`config.mk`:
```
export PLATFORM = asap7
export DESIGN_NAME = div4bs
export DESIGN_NICKNAME = d
export VERILOG_FILES = /design/src/rtl/div4bs.sv
export SDC_FILE = /design/constraint.sdc
export NUM_CORES = 1
export LEC_CHECK = 0
export BUFFER_PORTS_ARGS = -buffer_cell BUFx2_ASAP7_75t_R
export CAP_MARGIN = 0
export CORE_MARGIN = 2
export CORE_UTILIZATION = 64
export CORNER = TC
export CTS_BUF_LIST = BUFx8_ASAP7_75t_R
export CTS_CLUSTER_SIZE = 28
export DETAILED_ROUTE_END_ITERATION = 8
export GPL_ROUTABILITY_DRIVEN = 0
export PLACE_DENSITY = 0.95
export SLEW_MARGIN = 20
export SYNTH_ARGS = -nofsm -noshare
export SYNTH_HDL_FRONTEND = slang
export SYNTH_SLANG_ARGS = --single-unit
```
`constraint.sdc`:
```
# times in ps, capacitances in fF
create_clock -name clk -period 480 [get_ports clk]
set_input_delay 48 -clock clk [delete_from_list [all_inputs] [get_ports clk]]
set_output_delay 48 -clock clk [all_outputs]
set_load 2 [all_outputs]
```
`src/rtl/div4bs.sv`:
```
// Sequential restoring divider: one quotient bit per clock, start/busy/done handshake.
// A zero divisor completes in one cycle with q = all ones, r = x and div0 set.
module div4bs #(
    parameter int N = 4
) (
    input  logic         clk,
    input  logic         rst_n,
    input  logic         start,
    input  logic [N-1:0] x,
    input  logic [N-1:0] y,
    output logic [N-1:0] q,
    output logic [N-1:0] r,
    output logic         busy,
    output logic         done,
    output logic         div0
);

    localparam int CW = $clog2(N);

    typedef enum logic [1:0] {
        IDLE,
        CALC,
        DONE
    } state_t;

    state_t          state, state_next;
    logic            accept, last;
    logic [CW-1:0]   cnt;
    logic [N-1:0]    rem, rem_next;
    logic [N:0]      rem_shift, diff;
    logic [N-1:0]    dvd, quo, quo_next, ys;

    // NOTE: every always_comb output gets a default first so no path leaves it
    // unassigned; a missing default is how latches get inferred.
    always_comb begin
        state_next = state;
        accept     = 1'b0;
        last       = 1'b0;
        case (state)
            IDLE, DONE: begin
                state_next = IDLE;
                if (start) begin
                    accept     = 1'b1;
                    state_next = (y == '0) ? DONE : CALC;
                end
            end
            CALC: begin
                if (cnt == '0) begin
                    last       = 1'b1;
                    state_next = DONE;
                end
            end
            default: state_next = IDLE;
        endcase
    end

    // NOTE: sequential state uses non-blocking assignments only, so every
    // register samples the pre-edge values regardless of statement order.
    always_ff @(posedge clk) begin
        if (!rst_n) state <= IDLE;
        else        state <= state_next;
    end

    assign busy = (state == CALC);
    assign done = (state == DONE);

    // The restored remainder is always below y, so N stored bits suffice;
    // only the shifted trial value needs the extra bit.
    always_comb begin
        rem_shift = {1'b0, rem, dvd[N-1]};
        rem_shift = {rem, dvd[N-1]};
        diff      = rem_shift - {1'b0, ys};
        if (diff[N]) begin
            rem_next = rem_shift[N-1:0];
            quo_next = {quo[N-2:0], 1'b0};
        end else begin
            rem_next = diff[N-1:0];
            quo_next = {quo[N-2:0], 1'b1};
        end
    end

    // NOTE: working registers carry no reset; they are always loaded on an
    // accepted start before being read, and only the visible results are cleared.
    always_ff @(posedge clk) begin
        if (accept) begin
            rem <= '0;
            quo <= '0;
            dvd <= x;
            ys  <= y;
            cnt <= CW'(N - 1);
        end else if (state == CALC) begin
            rem <= rem_next;
            quo <= quo_next;
            dvd <= {dvd[N-2:0], 1'b0};
            cnt <= cnt - CW'(1);
        end
    end

    always_ff @(posedge clk) begin
        if (!rst_n) begin
            q    <= '0;
            r    <= '0;
            div0 <= 1'b0;
        end else if (accept && (y == '0)) begin
            q    <= '1;
            r    <= x;
            div0 <= 1'b1;
        end else if (last) begin
            q    <= quo_next;
            r    <= rem_next;
            div0 <= 1'b0;
        end
    end

endmodule

```
==> impl_metrics.env, run 1 <==
export IMPL_cts_resized=0
export IMPL_p_int_w=0.0001529
export IMPL_yosysTopAreaCell="DFFHQNx1"
export IMPL_reg2reg_from="ys[0]"
export IMPL_die_area_um2=98.84
export IMPL_crit_chain="INVx2, NAND2x2, INVx1, BUFx2"
export IMPL_p_sw_w=0.00009283
export IMPL_final_layout_size_suffix_gt1_share_pct=32.64
export IMPL_leakage_nw=21.78
export IMPL_p_seq_share_pct=43.1
export IMPL_synthCells=176
export IMPL_clockPowerShare_pct=18.5
export IMPL_die_w_um=9.942
export IMPL_crit_family="buffers and inverters"
export IMPL_slew_headroom_pct=63.50
export IMPL_synth_commonest_cells="DFFHQNx1, INVx1, AND3x1"
export IMPL_cts_clk_slew_worst_paths_ps=20
export IMPL_wl_per_cell_um=1.983
export IMPL_final_setup_tns_ps=0
export IMPL_slew_viol_final=0
export IMPL_fmax_mhz=2777
export IMPL_fillers=161
export IMPL_rsz0062_at_grt="no"
export IMPL_synthFlopType="DFFHQNx1"
export IMPL_endpoint_kind="output port"
export IMPL_syn_num_nets=189
export IMPL_rows=21
export IMPL_core_area_um2=33.37
export IMPL_avgSynthCellArea_um2=0.1284
export IMPL_regArea_um2=8.165
export IMPL_die_y_um=9.942
export IMPL_yosysSeqAreaShare_pct=36.13
export IMPL_ys_ff_latch=28
export IMPL_h_tree_depth=1
export IMPL_cts_sinks=28
export IMPL_tightestPinTransition_ps=116.8
export IMPL_peakVddDrop_mv=8.602
export IMPL_cp_max_fo=14
export IMPL_grt_pass1_vias=1564
export IMPL_ant_nets=0
export IMPL_slowest_stage="DFFHQNx1"
export IMPL_path_class="flop to output port"
export IMPL_finalCritPeriodShare_pct=75.03
export IMPL_cts_buffers=3
export IMPL_tritoncts="built"
export IMPL_synth_area_leaders="DFFHQNx1, AND3x1, AO21x1"
export IMPL_synth_most_common_cell="DFFHQNx1"
export IMPL_critPathMaxStageDelay_ps=101
export IMPL_grt_remaining_overflow=0
export IMPL_hold_path_startpoint="y[3]"
export IMPL_cts_setup_buffers=0
export IMPL_portBuffers=21
export IMPL_hold_viol=0
export IMPL_vias_per_cell=7.319
export IMPL_ys_async_sr_fraction_pct=0
export IMPL_syn_area_um2=22.60
export IMPL_critPathArrivalTime_ps=312
export IMPL_p_per_area_nw_per_um2=9783
export IMPL_grt_use_total_pct=5.780
export IMPL_place_hpwl_um=329.9
export IMPL_setup_viol_count_final=0
export IMPL_firstDrtPassIters=2
export IMPL_synthDistinctLibCells=31
export IMPL_grt_start_max_net_pins=19
export IMPL_fin_crit_ps=360.2
export IMPL_synth_top_area_share_pct=36.13
export IMPL_area_growth_pct=11.16
export IMPL_drc=0
export IMPL_yosys_warnings=1
export IMPL_nets=207
export IMPL_cts_root_buf="BUFx8"
export IMPL_p_comb_share_pct=38.5
export IMPL_holdBufCountCts=0
export IMPL_whs_ps=23.62
export IMPL_startpoint_type="flop"
export IMPL_drtIter0Drc=74
export IMPL_clock_skew_ps=2.385
export IMPL_detail_route_wirelength_um=466
export IMPL_clkLatencyLatePin_ps=48
export IMPL_clockBufferDepth=2
export IMPL_num_io_pins=22
export IMPL_status="completed"
export IMPL_crit_path_start="state[0]"
export IMPL_crit_required_ps=432
export IMPL_min_path_type="primary input to flop"
export IMPL_via_count=1720
export IMPL_drv_cap=0
export IMPL_switching_share_pct=37.77
export IMPL_start_util_pct=67.71
export IMPL_n_antenna_cell=0
export IMPL_path_buf_inv=3
export IMPL_grt_pass1_wl_um=756
export IMPL_multi_input_area_um2=12.38
## through the flow
| stage | total power [W] | worst slack, ps | std cells | instance area [um2] | utilization (%) |
|---|---|---|---|---|---|
| after floorplan | 0.0001960 | 172.4 | 176 | 22.60 | - |
| after global placement | 0.0001989 | 156.9 | 231 | 24.52 | 73.48 |
| after detailed placement | 0.0002015 | 147.5 | 231 | 24.52 | 73.48 |
| after CTS | 0.0002443 | 123.3 | 235 | 25.12 | 75.27 |
| after global routing | 0.0002523 | 109.7 | 235 | 25.12 | 75.27 |
| final | 0.0002458 | 119.8 | 235 | 25.12 | 75.27 |
## per-layer routing
layer / GRT usage [%] / up-vias / routed length, um
M7: 0 / - / 0
M6: 0 / 0 / 0
M5: 1.000 / 0 / 6
M4: 2.582 / 10 / 59
M3: 11.89 / 138 / 232
M2: 12.49 / 923 / 167
M1: - / 649 / -
## cell usage in the layout (no fill, tap or decap), drive strengths merged, types with 3 or more instances in the layout
| cell | instances |
|---|---|
| OA211 | 10 |
| AOI21 | 6 |
| AO21 | 14 |
| AND4 | 4 |
| DFFHQN | 28 |
| AO31 | 5 |
| OR4 | 6 |
| OA21 | 4 |
| NAND2 | 11 |
| AND2 | 4 |
| INV | 27 |
| OR3 | 13 |
| NOR2 | 3 |
| BUF | 24 |
| AND3 | 19 |
| AO32 | 4 |
## power groups by stage
stage          sequential [W]   clock, W  combinational (W)
2_1_floorplan        0.000106          0          0.0000902
3_3_place_gp         0.000108          0          0.0000910
3_5_place_dp         0.000108          0          0.0000934
4_1_cts              0.000106  0.0000447          0.0000939
5_1_grt              0.000106  0.0000476          0.0000982
6_report             0.000106  0.0000454          0.0000946
## cells by family after synthesis
group                      Yosys count  synth area share (%)
xor gates and xnor gates             3                 2.129
buffers and inverters               34                 9.097
adders and majority gates            3                 2.387
and+or+nand+nor                     61                 25.16
DFF                                 28                 36.13
AOI/OAI and AO/OA                   47                 25.10
## cell type report
class                      count  share of cell area, %
multi-input combinational    114                  49.27
sequential                    28                  32.50
timing repair buffer          21                  6.094
inverter                      26                  4.875
tap                           42                  4.875
clock buffer                   3                  2.089
clock inverter                 1                 0.2902
## state kept, by name, summed over array words and instances (netlist names)
register	flops
quo	3
r	4
rem	4
state	2
ys	4
div0	1
cnt	2
dvd	4
q	4
## worst paths after layout
path,endpoint,slack [ps],cells after the start
worst max-delay path,busy,120,4
worst min-delay path,ys[3],24,2
worst max register to register,r[0],136,8
worst min register to register,dvd[3],62,1
Note: power is estimated with default switching activity, not from simulation.
==> run 2, diff against run 1 <==
- ABC_AREA: not set -> 1
- CORE_UTILIZATION: 64 -> 59
- PLACE_DENSITY: 0.95 -> 0.93
- clock period: 480 -> 360 ps (I/O delays scaled with it)
==> run 2 against run 1 <==
Effect of this change: core utilization decreased by 2.8 points; power increased by 29%; register-to-register slack got worse by 92 ps; synthesized cell count decreased by 12%; worst setup slack got worse by 76 ps; die area increased by 0.38%; synthesized area decreased by 7.2%; highest routed layer unchanged.
==> impl_metrics.env, run 2 <==
export IMPL_syn_num_nets=168
export IMPL_synthFlopType="DFFHQNx1"
export IMPL_synthDistinctLibCells=27
export IMPL_cp_max_fo=4
export IMPL_final_setup_tns_ps=0
export IMPL_die_y_um=9.961
export IMPL_clock_skew_ps=2.416
export IMPL_cts_root_buf="BUFx8"
export IMPL_peakVddDrop_mv=6.764
export IMPL_synth_area_leaders="DFFHQNx1, AOI21x1, AO21x1"
export IMPL_clkLatencyLatePin_ps=47
export IMPL_yosysTopAreaCell="DFFHQNx1"
export IMPL_cts_sinks=28
export IMPL_ys_ff_latch=28
export IMPL_syn_area_um2=20.97
export IMPL_hold_viol=0
export IMPL_wl_m2_um=136
export IMPL_grt_pass1_wl_um=650
export IMPL_final_common_cell="DFFHQNx1"
export IMPL_highest_layer="M5"
export IMPL_finalCritPeriodShare_pct=87.96
export IMPL_dp_cells=217
export IMPL_setup_viol_count_final=0
export IMPL_layout_common_cells="DFFHQNx1, INVx1, BUFx2"
export IMPL_min_path_type="primary input to flop"
export IMPL_firstDrtPassIters=3
export IMPL_clockBufferDepth=2
export IMPL_grt_pass1_vias=1406
export IMPL_fin_crit_ps=316.7
export IMPL_hold_path_startpoint="y[0]"
export IMPL_drv_cap=0
export IMPL_place_hpwl_um=328.8
export IMPL_grt_remaining_overflow=0
export IMPL_h_tree_depth=1
export IMPL_slew_headroom_pct=70.18
export IMPL_drc=0
export IMPL_cts_clk_slew_worst_paths_ps=19
export IMPL_slowest_stage="DFFHQNx1"
export IMPL_path_buf_inv=3
export IMPL_num_io_pins=22
export IMPL_rsz0062_at_grt="no"
export IMPL_grt_start_max_net_pins=17
export IMPL_yosysSeqAreaShare_pct=38.94
export IMPL_grt_use_total_pct=4.932
export IMPL_area_growth_pct=15.37
export IMPL_detail_route_wirelength_um=397
export IMPL_path_class="flop to flop"
export IMPL_tritoncts="built"
export IMPL_critPathArrivalTime_ps=358
export IMPL_holdBufCountCts=0
export IMPL_wl_per_cell_um=1.796
export IMPL_nets=193
export IMPL_n_antenna_cell=0
export IMPL_status="completed"
export IMPL_drtIter0Drc=21
export IMPL_avgSynthCellArea_um2=0.1353
export IMPL_reg2reg_from="dvd[3]"
export IMPL_wl_m4_um=36
export IMPL_wl_m3_um=204
export IMPL_p_per_area_nw_per_um2=13070
export IMPL_cts_buffers=3
export IMPL_ys_async_sr_fraction_pct=0
export IMPL_tightestPinTransition_ps=95.43
export IMPL_crit_required_ps=401
export IMPL_crit_chain="INVx1, NOR2x1, FAx1, INVx1, AOI21x1, INVx1, AOI21x1, NAND2x1, NAND2x2, NAND2x1, NAND2x2, AOI21x1"
export IMPL_die_w_um=9.961
export IMPL_final_cell_count_no_fill=221
export IMPL_start_util_pct=62.82
export IMPL_rows=21
export IMPL_slew_viol_final=0
export IMPL_cts_setup_buffers=0
export IMPL_leakage_nw=18.97
export IMPL_synth_commonest_cells="DFFHQNx1, INVx1, AO21x1, AOI21x1, NAND2x1"
export IMPL_crit_family="simple AND/OR/NAND/NOR gates"
export IMPL_die_area_um2=99.22
export IMPL_synth_most_common_cell="DFFHQNx1"
export IMPL_cts_resized=0
export IMPL_yosys_warnings=1
export IMPL_core_area_um2=33.37
export IMPL_synthCells=155
export IMPL_critPathMaxStageDelay_ps=69
export IMPL_startpoint_type="flop"
export IMPL_final_layout_size_suffix_gt1_share_pct=28.49
export IMPL_vias_per_cell=6.452
export IMPL_ant_nets=0
export IMPL_endpoint_kind="flop"
export IMPL_via_count=1426
export IMPL_portBuffers=21
export IMPL_synth_top_area_share_pct=38.94
export IMPL_fmax_mhz=3158
export IMPL_crit_path_start="dvd[3]"
==> run 2: cells by family after synthesis <==
| kind of cell | after synthesis | synth area share, % |
|---|---|---|
| AOI/OAI and AO/OA | 55 | 30.74 |
| adders and majority gates | 2 | 1.947 |
| buffers and inverters | 33 | 8.554 |
| DFF | 28 | 38.94 |
| and+or+nand+nor | 35 | 18.29 |
| xor gates and xnor gates | 2 | 1.530 |
==> run 2: worst register-to-register path: stages (launching register included) <==
cell      delay [ps]
DFFHQNx1          69
INVx1             19
NOR2x1            16
FAx1              38
INVx1             20
AOI21x1           21
INVx1             15
AOI21x1           19
NAND2x1           27
NAND2x2           23
NAND2x1           16
NAND2x2           19
AOI21x1           11
==> run 2: final cells by class <==
cell class              count  area [um2]
clock inverters             1     0.07290
fillers                   151       9.185
well taps                  42       1.225
clock buffers               3      0.5249
repair buffers             23       1.706
inverters                  30       1.487
multi-input cells          94       11.01
flip-flops and latches     28       8.165
==> run 2: worst paths after layout <==
kind | slack [ps] | depth (start not counted) | end
max | 43 | 12 | r[2]
min | 12 | 2 | ys[0]
max reg2reg | 43 | 12 | r[2]
min reg2reg | 56 | 1 | dvd[2]
==> run 2: metrics by stage <==
step / total power, W / instance area, um2 / util (%) / setup WS (ps) / hold WS, ps
2_1_floorplan: 0.0002443 / 20.97 / - / 65.18 / 44.20
3_3_place_gp: 0.0002560 / 23.59 / 70.69 / 56.84 / 55.54
3_5_place_dp: 0.0002597 / 23.59 / 70.69 / 47.90 / 55.78
4_1_cts: 0.0003160 / 24.19 / 72.48 / 46.88 / 13.10
5_1_grt: 0.0003255 / 24.19 / 72.48 / 28.43 / 12.31
6_report: 0.0003161 / 24.19 / 72.48 / 43.34 / 12.42
==> run 2: report_power, final <==
| group | total, W | switching (W) | internal [W] | leakage [nW] |
|---|---|---|---|---|
| sequential | 0.000135 | 0.0000197 | 0.000116 | 6.29 |
| combinational | 0.000121 | 0.0000746 | 0.0000466 | 11.9 |
| clock | 0.0000595 | 0.0000297 | 0.0000298 | 0.793 |
==> run 2: per-layer routing <==
layer | up-vias | GRT usage [%]
M1 | 555 | -
M7 | - | 0
M6 | 0 | 0
M2 | 781 | 9.824
M3 | 72 | 10.23
M4 | 18 | 1.954
M5 | 0 | 1.946
